## config.mk

```make
export PLATFORM = asap7
export DESIGN_NAME = serial_priority_encoder_flat
export DESIGN_NICKNAME = d
export VERILOG_FILES = /design/src/rtl/serial_priority_encoder_if.sv /design/src/rtl/serial_priority_encoder.sv /design/src/flat_wrapper.sv
export SDC_FILE = /design/constraint.sdc
export NUM_CORES = 1
export LEC_CHECK = 0
export ABC_CLOCK_PERIOD_IN_PS = 770
export BUFFER_PORTS_ARGS = -buffer_cell BUFx2_ASAP7_75t_R
export CAP_MARGIN = 40
export CORE_MARGIN = 1
export CORE_UTILIZATION = 40
export CORNER = TC
export CTS_CLUSTER_SIZE = 28
export DETAILED_ROUTE_END_ITERATION = 6
export GPL_ROUTABILITY_DRIVEN = 1
export HOLD_SLACK_MARGIN = 2.0
export PLACE_DENSITY = 0.69
export SLEW_MARGIN = 30
export SYNTH_ARGS = -nofsm -noshare
export SYNTH_HDL_FRONTEND = slang
export SYNTH_SLANG_ARGS = --single-unit
```

## constraint.sdc

```tcl
# times in ps, capacitances in fF
create_clock -name clk_i -period 770 [get_ports clk_i]
set_clock_uncertainty 5 [all_clocks]
set_input_delay 192.5 -clock clk_i [delete_from_list [all_inputs] [get_ports clk_i]]
set_output_delay 192.5 -clock clk_i [all_outputs]
set_load 3 [all_outputs]
```

## src/rtl/serial_priority_encoder_if.sv

```systemverilog
// serial_priority_encoder_if: capture and index handshakes of the serial priority encoder
interface serial_priority_encoder_if #(
  parameter int NUM_WIRE = 16
);
  localparam int IW = $clog2(NUM_WIRE);
  localparam int CW = $clog2(NUM_WIRE + 1);
  logic [NUM_WIRE-1:0] wire_in_i;
  logic                wire_valid_i;
  logic                wire_ready_o;
  logic [IW-1:0]       index_o;
  logic                index_valid_o;
  logic                index_ready_i;
  logic                last_o;
  logic [CW-1:0]       pending_count_o;
  modport slave (
    input  wire_in_i, wire_valid_i, index_ready_i,
    output wire_ready_o, index_o, index_valid_o, last_o, pending_count_o
  );
  modport master (
    output wire_in_i, wire_valid_i, index_ready_i,
    input  wire_ready_o, index_o, index_valid_o, last_o, pending_count_o
  );
endinterface

```

## src/rtl/serial_priority_encoder.sv

```systemverilog
// serial_priority_encoder: captures a request vector and emits each set bit's index in priority order
module serial_priority_encoder #(
  parameter int NUM_WIRE = 16,
  parameter int RR_MODE  = 0
) (
  input logic clk_i,
  input logic rst_i,
  serial_priority_encoder_if.slave bus
);
  localparam int IW = $clog2(NUM_WIRE);
  localparam int CW = $clog2(NUM_WIRE + 1);
  logic [NUM_WIRE-1:0] pend_q;
  logic [NUM_WIRE-1:0] clear_mask;
  logic [IW-1:0]       ptr_q;
  logic [IW-1:0]       idx;
  logic [IW-1:0]       ptr_nxt;
  logic [CW-1:0]       cnt;
  logic                take;
  logic                cap;
  // search upward from ptr_q with wrap; scanning from the far end lets the nearest hit win
  always_comb begin
    int p;
    p = 0;
    idx = '0;
    for (int k = NUM_WIRE - 1; k >= 0; k--) begin
      p = int'(ptr_q) + k;
      p = (p >= NUM_WIRE) ? p - NUM_WIRE : p;
      idx = pend_q[p] ? IW'(p) : idx;
    end
  end
  // number of bits still waiting to be emitted
  always_comb begin
    cnt = '0;
    for (int k = 0; k < NUM_WIRE; k++) cnt = cnt + CW'(pend_q[k]);
  end
  assign take                = bus.index_valid_o && bus.index_ready_i;
  assign cap                 = bus.wire_valid_i && bus.wire_ready_o;
  assign clear_mask          = {{(NUM_WIRE-1){1'b0}}, 1'b1} << idx;
  assign ptr_nxt             = (int'(idx) == NUM_WIRE - 1) ? '0 : idx + 1'b1;
  assign bus.index_o         = idx;
  assign bus.index_valid_o   = |pend_q;
  assign bus.last_o          = cnt == CW'(1);
  assign bus.pending_count_o = cnt;
  assign bus.wire_ready_o    = ~|pend_q || (take && bus.last_o);
  // capture wins over clearing the final bit so back-to-back vectors have no bubble
  always_ff @(posedge clk_i) begin
    if (rst_i) begin
      pend_q <= '0;
      ptr_q  <= '0;
    end else begin
      if (cap) pend_q <= bus.wire_in_i;
      else if (take) pend_q <= pend_q & ~clear_mask;
      if (RR_MODE != 0 && take) ptr_q <= ptr_nxt;
    end
  end
endmodule

```

## src/flat_wrapper.sv

```systemverilog
// flat-port wrapper written by rule: the top's interface ports become plain ports
module serial_priority_encoder_flat 
#(
  parameter int NUM_WIRE = 16,
  parameter int RR_MODE  = 0
)
  (clk_i, rst_i, bus_wire_in_i, bus_wire_valid_i, bus_index_ready_i, bus_wire_ready_o, bus_index_o, bus_index_valid_o, bus_last_o, bus_pending_count_o);
  serial_priority_encoder_if #(.NUM_WIRE(NUM_WIRE)) bus_i ();
  input logic clk_i;
  input logic rst_i;
  input wire logic [$bits(bus_i.wire_in_i)-1:0] bus_wire_in_i;
  input wire logic [$bits(bus_i.wire_valid_i)-1:0] bus_wire_valid_i;
  input wire logic [$bits(bus_i.index_ready_i)-1:0] bus_index_ready_i;
  output wire logic [$bits(bus_i.wire_ready_o)-1:0] bus_wire_ready_o;
  output wire logic [$bits(bus_i.index_o)-1:0] bus_index_o;
  output wire logic [$bits(bus_i.index_valid_o)-1:0] bus_index_valid_o;
  output wire logic [$bits(bus_i.last_o)-1:0] bus_last_o;
  output wire logic [$bits(bus_i.pending_count_o)-1:0] bus_pending_count_o;
  assign bus_i.wire_in_i = bus_wire_in_i;
  assign bus_i.wire_valid_i = bus_wire_valid_i;
  assign bus_i.index_ready_i = bus_index_ready_i;
  assign bus_wire_ready_o = bus_i.wire_ready_o;
  assign bus_index_o = bus_i.index_o;
  assign bus_index_valid_o = bus_i.index_valid_o;
  assign bus_last_o = bus_i.last_o;
  assign bus_pending_count_o = bus_i.pending_count_o;
  serial_priority_encoder #(.NUM_WIRE(NUM_WIRE), .RR_MODE(RR_MODE)) u_core (.clk_i(clk_i), .rst_i(rst_i), .bus(bus_i));
endmodule
```

Word level (Yosys, flattened, before mapping)
Index checks and enable logic that the tools add are counted. W data, S select, Z words.

Register bits: 16. Input port bits: 20. Output and inout bits: 12. Logic and storage cells: 45.

Add/sub/neg operators: 15. Equal/unequal tests: 1. Shifts and indexed selects: 1. Mux-type cells: 18. Bitwise gates (word level): 2. Reductions and logical operators: 7.

Operator list (number): $add A5 B1 Y5 (14); $mux W4 (16); $mux W16 (2); $and A16 B16 Y16 (1); $not A16 Y16 (1); $reduce_or A16 Y1 (1); $shl A1 B4 Y16 const A (1); $eq A5 B1 Y1 const B (1); $logic_and A1 B1 Y1 (3); $add A1 B1 Y2 (1); $reduce_bool A2 Y1 (1); $logic_not A1 Y1 (1); $logic_or A1 B1 Y1 (1).

Longest topological paths before layout
Gate-level depths: netlist of run 1.

Word-level depth: 21. Gate-level depth with buffers: 18. Gate-level depth less buffers: 16.

Least setup slack after synthesis of run 1
No wires, ideal clock.

Path kind: register -> output. From: reg u_core.pend_q[0]. To: out bus_wire_ready_o. Data arrival time: 593.9 ps. Required time: 572.5 ps. Path slack: -21.4 ps. Cell stages (with the launch flop): 17. Path buffers: 1. Path through: DFFHQNx1 BUFx6f XNOR2x2 FAx1 INVx1 FAx1 INVx1 FAx1 INVx1 FAx1 INVx1 FAx1 FAx1 XNOR2x2 XNOR2x1 OA211x2 OR2x2.

Cells in the longest elaborated chain, start to end: 18. Elaborated cells on any way between the ends: 21. Those cells by class: add/sub: 15; eq/ne: 1; reduce/logical: 5.

RTL lines: start: declaration (line serial_priority_encoder.sv:12) `logic [NUM_WIRE-1:0] pend_q;`; start signal: assignment (line serial_priority_encoder.sv:51) `if (cap) pend_q <= bus.wire_in_i;`; start signal: assignment (line serial_priority_encoder.sv:52) `else if (take) pend_q <= pend_q & ~clear_mask;`; $add A1 B1 Y2 (line serial_priority_encoder.sv:34) `for (int k = 0; k < NUM_WIRE; k++) cnt = cnt + CW'(pend_q[k]);`; $add A5 B1 Y5 (14 in a row) (line serial_priority_encoder.sv:34); $eq A5 B1 Y1 (line serial_priority_encoder.sv:42) `assign bus.last_o = cnt == CW'(1);`; $logic_and A1 B1 Y1 (line serial_priority_encoder.sv:44) `assign bus.wire_ready_o = ~|pend_q || (take && bus.last_o);`; $logic_or A1 B1 Y1 * (line serial_priority_encoder.sv:44); end: declaration (line flat_wrapper.sv:14) `output wire logic [$bits(bus_i.wire_ready_o)-1:0] bus_wire_ready_o;`.

Every way passes the cells marked *; elsewhere a longest branch is shown, timed or not.

Worst setup path after layout of run 1
From: reg u_core.pend_q[10]. To: out bus_wire_ready_o.

Cells in the longest elaborated chain, start to end: 9. Elaborated cells on any way between the ends: 12. Those cells by class: add/sub: 6; eq/ne: 1; reduce/logical: 5.

RTL lines (line): $add A5 B1 Y5 (6 in a row) (serial_priority_encoder.sv:34); $eq A5 B1 Y1 (serial_priority_encoder.sv:42); $logic_and A1 B1 Y1 (serial_priority_encoder.sv:44); $logic_or A1 B1 Y1 * (serial_priority_encoder.sv:44).

Marks and branches as above.

==> metrics, run 1 <==
Syn Nets 210; Worst-path clk slew 28 ps; sum of buffers and inverters on the critical path 5; worst r2r src u_core.pend_q[1]; CP peak stage delay 74 ps; H-tree levels 1; most used cell, CP FAx1; Ports 32; fin crit period 844 ps; CP max-delay cell DFFHQNx1; Clk Latency, worst-skew pair 44 ps; Layout Nets 252; number of global-route vias before repair 1,718; endpoints failing hold 0; Routed WL 472 um; Post-route DRC 0; Hold Startpoint u_core.pend_q[14]; final hold slack 88.9 ps; R2R cell count 17; Hold Crit Depth 2; die footprint 86.8 um2; Core Area 51.2 um2; mean area per synthesized cell 0.119 um2; GRT overflow 0; Die Wd 9.32 um; Async S/R FF share, synth 0%; peak supply drop 2.68 mV; Post-Syn Area 21.4 um2; endpoints failing setup 6; Vias 1,819; Total GRT Usage 6.76%; crit-path cells FAx1, INVx1, FAx1, INVx1, FAx1, INVx1, FAx1, INVx1, FAx1, FAx1, XNOR2x2, XNOR2x1, OA211x2, OR2x2, BUFx6f; Crit. Startpoint u_core.pend_q[10]; Reg area 4.67 um2; RSZ-0062 raised after global routing true; setup TNS -206 ps; Final Power 0.000304 W; Area growth syn-to-layout 21.6%; critical path data arrival time 646 ps; GP Congestion 0.496; WS Path Type flip-flop to primary output; clock buffer depth 2; chip height 9.32 um; CP Capture Type primary output; fraction of layout cells with a size suffix above 1 35.9%; reg-to-reg endpoint u_core.pend_q[13]; class of the worst hold path flip-flop to flip-flop; Core Util, Final 50.9%; routed len/inst 1.74 um; delay-heaviest family, CP adder cells; Distinct cells, synth 31; status complete, but fails checks; period utilisation layout 110%; Detailed Place HPWL 390 um; Layout fillers 301; initial core utilization 41.9%; Critical Path RT 573 ps; antenna viol nets, final 0; Reg2Reg Setup Slack 104 ps; normalized max-slew margin 56.3%; first-pass GRT wire length 763 um; Seq cells post-synth 16; Static Leak 23.2 nW; Sink Count 16; power density cells 11,700 nW/um2; Main synth FF type DFFHQNx1; failing checks setup timing; crit path launch type flip-flop; Largest regs u_core.pend_q: 16 flops; port buffer count 31; WHS Endpoint u_core.pend_q[14]; Via density 6.69; Slew Viols, Final 0; Starting DRT DRC Count 62; Worst Tran Pin Value 140 ps; Max Freq 1190 MHz; Synth Instances 180; sequential cell area fraction in the yosys report 21.8%; Site Rows 26; max-cap viol count 0; Clock Tree Root BUFx2; First-pass DRT Iterations 3; max reg flops 16; CP Max Fanout 4; most flop-heavy register u_core.pend_q; CTS tree done; CTS buffer count 3; Multi-input gate area 14.4 um2; PnR worst setup slack -73.6 ps; Inserted Diodes 0; Yosys warning total 1; largest net degree at the start of global routing 17
worst register-to-register path: cells and delay by family (launching register included):
| family | cells | stage delay, ps |
|---|---|---|
| buf+inv | 5 | 98 |
| flops | 1 | 60 |
| compound gates | 3 | 119 |
| xor+xnor | 3 | 107 |
| fa+ha+maj | 6 | 274 |
layout make-up:
class | instances | share of cell area (%)
Clock buffer | 3 | 0.839
Inverter | 34 | 5.82
Multi-Input combinational cell | 122 | 55.2
Sequential cell | 16 | 17.9
Tap cell | 52 | 5.82
Timing Repair Buffer | 45 | 14.4
worst max-delay path by stage:
stage                            end  slack (ps)  cells after the start
detailed placement  bus_wire_ready_o         -30                     16
CTS                 bus_wire_ready_o         -82                     16
finish              bus_wire_ready_o         -74                     15
global route        bus_wire_ready_o        -103                     16
global placement    bus_wire_ready_o         -19                     16
floorplan           bus_wire_ready_o         -20                     16
stage by stage:
| stage | std cells | worst slack, ps | instance area, um2 |
|---|---|---|---|
| 4_1_cts | 271 | -81.8 | 26.0 |
| 6_report | 272 | -73.6 | 26.1 |
| 5_1_grt | 272 | -103 | 26.1 |
| 3_5_place_dp | 268 | -30.0 | 25.5 |
| 2_1_floorplan | 180 | -20.3 | 21.4 |
| 3_3_place_gp | 268 | -19.3 | 25.5 |
placed cells by master (no fill, tap or decap), drive strengths merged:
cell / instances
AO21: 7
AO32: 15
NOR3: 1
AND3: 9
OA211: 4
NOR2: 2
BUF: 48
OAI21: 3
AO221: 2
AOI21: 3
NAND2: 13
MAJ: 1
AND4: 8
DFFHQN: 16
AND2: 8
FA: 10
AO211: 3
XNOR2: 5
INV: 34
OR4: 4
OR2: 4
AND5: 1
AOI221: 2
OAI22: 1
NAND3: 2
OR3: 8
OA21: 6
synth_stat cells (2+ instances only):
library cell  number  area share, %
OR3x1              8            3.3
NOR2x1             2           0.82
AO211x2            3            3.3
FAx1              10            9.5
OA211x2            4            2.2
OR4x1              4            1.9
OA21x2             6            2.9
NAND3x1            2            1.5
AO32x1            15            8.2
DFFHQNx1          16             22
BUFx2              3            1.0
AND4x1             8            3.8
XNOR2x2            3            2.2
OR2x2              3            1.2
AND2x2             8            3.3
AO21x1             7            2.9
BUFx4f             2            1.1
AOI21x1            3            1.6
AO221x1            2            1.4
BUFx6f             3            2.0
OAI21x1            3            1.6
INVx1             34            6.9
XNOR2x1            2            1.6
AND3x1             9            3.7
NAND2x1           13            5.3
AOI221x1           2            1.9
per-layer routing:
metal / vias up / GRT usage [%] / wire (um)
M7: - / 0 / 0
M6: 0 / 0 / 0
M5: 0 / 2.15 / 17
M4: 19 / 1.69 / 40
M3: 123 / 13.8 / 234
M2: 980 / 15.2 / 179
M1: 697 / - / -
logic make-up (layout without fill, tap and decap cells):
family	after synthesis	in the layout	share of synthesized area (%)
adder cells (fa/ha/maj)	11	11	10.1
buffers and inverters	42	82	11.1
AO/OA/AOI/OAI	46	46	26.5
XOR/XNOR	5	5	3.88
AND/OR/NAND/NOR	60	60	26.6
flip-flops	16	16	21.8
timing repair:
action / CTS / global route
hold buffers: 0 / 0
setup endpoints to repair: 6 / 6
pin swaps: 10 / 6
resized for setup: 11 / 0
setup buffers: 0 / 2
report_power, final:
| part | leakage (nW) | internal [W] | total, W | switching, W |
|---|---|---|---|---|
| Clock | 0.205 | 0.00000407 | 0.0000117 | 0.00000764 |
| Sequential | 3.56 | 0.0000340 | 0.0000415 | 0.00000742 |
| Combinational | 19.5 | 0.000119 | 0.000251 | 0.000132 |
Note: power is estimated with default switching activity, not from simulation.
==> inputs of run 2 (changes only) <==
- CORE_ASPECT_RATIO: unset -> 2
- GPL_TIMING_DRIVEN: unset -> 1
==> metrics, run 2 (synthesis gave the netlist of run 1 again) <==
Via density 6.19; GP Congestion 0.540; Vias 1,858; Critical Path RT 573 ps; Worst Tran Pin Value 135 ps; Finished Cell Area 27.2 um2; Hold Startpoint u_core.pend_q[14]; CTS tree done; class of the worst hold path flip-flop to flip-flop; routed wl M4 42 um; GRT overflow 0; PnR worst setup slack -81.9 ps; peak supply drop 7.61 mV; Layout fillers 297; endpoints failing setup 6; period utilisation layout 111%; crit path launch type flip-flop; RSZ-0062 raised after global routing true; commonest non-fill, non-tap cells in the layout 32 x INVx1, 28 x BUFx2, 19 x BUFx3; worst r2r src u_core.pend_q[1]; Max Freq 1170 MHz; Area growth syn-to-layout 26.9%; setup TNS -258 ps; normalized max-slew margin 57.9%; fin crit period 852 ps; Reg area 4.67 um2; routed wl M3 278 um; Crit. Startpoint u_core.pend_q[1]; clock buffer depth 2; critical path data arrival time 654 ps; Worst-path clk slew 29 ps; dpl cell area 26.3 um2; WS Path Type flip-flop to primary output; first-pass GRT wire length 817 um; Total GRT Usage 7.17%; endpoints failing hold 0; Slew Viols, Final 0; failing checks setup timing; port buffer count 31; status complete, but fails checks; commonest non-fill, non-tap cell in the layout INVx1; fraction of layout cells with a size suffix above 1 37.1%; power density cells 11,500 nW/um2; Post-route DRC 0; CP Capture Type primary output; largest net degree at the start of global routing 17; Ports 32; Die Wd 7.18 um; First-pass DRT Iterations 2; Final Power 0.000314 W; Inserted Diodes 0; Reg2Reg Setup Slack 97 ps; initial core utilization 40.7%; Core Area 52.6 um2; M2 Routed Length 155 um; routed len/inst 1.63 um; Clk Latency, worst-skew pair 45 ps; final hold slack 88.5 ps; Post-CTS Hold Fix Bufs 0; Static Leak 24.1 nW; Site Rows 38; antenna viol nets, final 0; Largest regs u_core.pend_q: 16 flops; Clock Tree Root BUFx2; Detailed Place HPWL 411 um; Sink Count 16; Layout Nets 255; Multi-input gate area 14.4 um2; Routed WL 488 um; Place WS -37.4 ps; CP Max Fanout 2; max reg flops 16; chip height 12.4 um; Starting DRT DRC Count 39; number of global-route vias before repair 1,830; max-cap viol count 0; CTS buffer count 3; most flop-heavy register u_core.pend_q; H-tree levels 1; die footprint 88.6 um2
[run 2: critical path, cell delays in order, from the launching register on]
cell,delay [ps]
DFFHQNx1,61
XNOR2x2,41
FAx1,37
INVx1,18
FAx1,55
INVx1,19
FAx1,51
INVx1,19
FAx1,62
INVx1,20
FAx1,30
FAx1,41
XNOR2x2,45
XNOR2x1,22
OA211x2,43
OR2x2,27
BUFx6f,18
[run 2: power by group]
part	switching (W)	internal, W
Clock	0.00000807	0.00000638
Sequential	0.00000714	0.0000340
Combinational	0.000134	0.000124
[run 2: area by class of cell]
cell class | instances | area share (%)
Sequential cell | 16 | 17.1
Tap cell | 76 | 8.15
Timing Repair Buffer | 48 | 15.0
Inverter | 34 | 5.63
Clock buffer | 4 | 1.23
Multi-Input combinational cell | 122 | 52.9
[run 2: routing by layer]
layer / global-route usage, % / vias to the layer above / part of all wire, %
M6: 0 / 0 / 0
M2: 13.8 / 1006 / 32
M5: 2.00 / 0 / 2.5
M3: 16.6 / 131 / 57
M4: 1.87 / 20 / 8.6
M1: - / 701 / -
M7: 0 / - / 0
[run 2: path summary, 6_finish.rpt]
path	to	cells after the start
worst max register to register	u_core.pend_q[7]	17
worst min-delay path	u_core.pend_q[14]	2
worst max-delay path	bus_wire_ready_o	16
worst min register to register	u_core.pend_q[14]	2
[run 2: per-stage QoR]
stage / util (%) / cells
CTS: 51.4 / 299
global placement: 50.0 / 294
floorplan: - / 180
finish: 51.7 / 300
global route: 51.7 / 300
detailed placement: 50.0 / 294
[run 2: timing repair]
item                       4_1_cts  5_1_grt
pin swaps                       10        3
setup endpoints to repair        6        7
setup buffers                    1        1
resized for setup               11        2
==> inputs of run 3 (changes only) <==
- CORE_ASPECT_RATIO: 2 -> 1.4
==> metrics, run 3 (synthesis gave the netlist of run 1 again) <==
status complete, but fails checks; failing checks setup timing; GRT overflow 0; Worst-path clk slew 29 ps; Die Wd 8.19 um; M2 Routed Length 169 um; Area growth syn-to-layout 24.9%; fraction of layout cells with a size suffix above 1 37.1%; Starting DRT DRC Count 36; Total GRT Usage 7.04%; Worst Setup EP bus_wire_ready_o; Layout Nets 256; RSZ-0062 raised after global routing true; routed len/inst 1.67 um; global-route track usage on M2 13.9%; CTS buffer count 3; CP max-delay cell FAx1; critical path data arrival time 647 ps; number of global-route vias before repair 1,777; sum of buffers and inverters on the critical path 5; antenna viol nets, final 0; worst r2r src u_core.pend_q[1]; Layout fillers 285; R2R cell count 17; fin crit period 844 ps; Core Area 51.5 um2; class of the worst hold path flip-flop to flip-flop; Routed WL 478 um; Largest regs u_core.pend_q: 16 flops; Worst Tran Pin Value 137 ps; port buffer count 31; delay-heaviest family, CP adder cells; reg-to-reg endpoint u_core.pend_q[14]; Reg2Reg Setup Slack 100 ps; most flop-heavy register u_core.pend_q; Clock Tree Root BUFx2; final hold slack 88.7 ps; Crit. Startpoint u_core.pend_q[1]; Max Freq 1180 MHz; First-pass DRT Iterations 4; Critical Path RT 573 ps; chip height 10.7 um; Vias 1,789; CP Capture Type primary output; largest net degree at the start of global routing 17; max-cap viol count 0; H-tree levels 1; endpoints failing hold 0; GR Util M4 1.04%; Clk Latency, worst-skew pair 45 ps; CP peak stage delay 62 ps; normalized max-slew margin 57.3%; WS Path Type flip-flop to primary output; PnR worst setup slack -74.2 ps; CP Max Fanout 2; max reg flops 16; Ports 32; endpoints failing setup 6; Post-route DRC 0; grt peak-use layer M3; GP Congestion 0.546; placed insts 280; die footprint 87.3 um2; most used cell, CP FAx1; Sink Count 16; clock buffer depth 2; routed wl M4 28 um; CTS tree done; initial core utilization 41.6%; routed wl M3 258 um; crit path launch type flip-flop; Inserted Diodes 0; Via density 6.26; period utilisation layout 110%; GRT M3 Usage 16.1%; Slew Viols, Final 0; Detailed Place HPWL 388 um; crit-path cells XNOR2x2, FAx1, INVx1, FAx1, INVx1, FAx1, INVx1, FAx1, INVx1, FAx1, FAx1, XNOR2x2, XNOR2x1, OA211x2, OR2x2, BUFx6f; WP depth 16; commonest non-fill, non-tap cells in the layout 32 x INVx1, 28 x BUFx2, 20 x BUFx3; Finished Layout Cells 286; first-pass GRT wire length 775 um; commonest non-fill, non-tap cell in the layout INVx1; Site Rows 31
-- run 3: stage by stage --
step	utilization, %	setup slack (ps)	area [um2]	setup TNS [ps]
after CTS	51.5	-80.6	26.5	-260
after global placement	50.3	-21.0	25.9	-21.2
final	52.0	-74.2	26.8	-236
after detailed placement	50.3	-27.5	25.9	-37.6
after global routing	52.0	-102	26.8	-396
after floorplan	-	-20.3	21.4	-20.3
-- run 3: per-layer routing --
| layer | vias to the layer above | part of all wire, % |
|---|---|---|
| M7 | - | 0 |
| M6 | 0 | 0 |
| M5 | 0 | 4.2 |
| M4 | 21 | 5.9 |
| M3 | 91 | 54 |
| M2 | 973 | 35 |
| M1 | 704 | - |
-- run 3: tightest hold or removal path: cells and delay by family, from the launching register on --
family,cells,cell delay [ps]
DFF,1,71
buffers and inverters,1,15
AOI/OAI and AO/OA,1,24
-- run 3: worst min path at each step --
stage | startpoint | end | slack, ps | cells after the start
2_1_floorplan | u_core.pend_q[14] | u_core.pend_q[14] | 83 | 2
4_1_cts | u_core.pend_q[15] | u_core.pend_q[15] | 89 | 2
3_3_place_gp | u_core.pend_q[15] | u_core.pend_q[15] | 90 | 2
3_5_place_dp | u_core.pend_q[15] | u_core.pend_q[15] | 89 | 2
5_1_grt | u_core.pend_q[15] | u_core.pend_q[15] | 93 | 2
6_report | u_core.pend_q[15] | u_core.pend_q[15] | 89 | 2
-- run 3: what timing repair did --
action                                  in CTS  in global routing
pin swaps                                   10                  6
hold buffers                                 0                  0
resized for setup                           11                  2
endpoints found under the setup margin       6                  6
setup buffers                                1                  3
-- run 3: cell type report --
type / count / area [um2] / area share (%)
clock buffers: 3 / 0.219 / 0.817
repair buffers: 49 / 4.16 / 15.5
well taps: 62 / 1.81 / 6.75
multi-input cells: 122 / 14.4 / 53.8
inverters: 34 / 1.53 / 5.72
flip-flops and latches: 16 / 4.67 / 17.4
Power of run 3 is left out: the tool's default activity adds up to more than one toggle a clock period on the data nets, which glitch-free logic cannot reach.
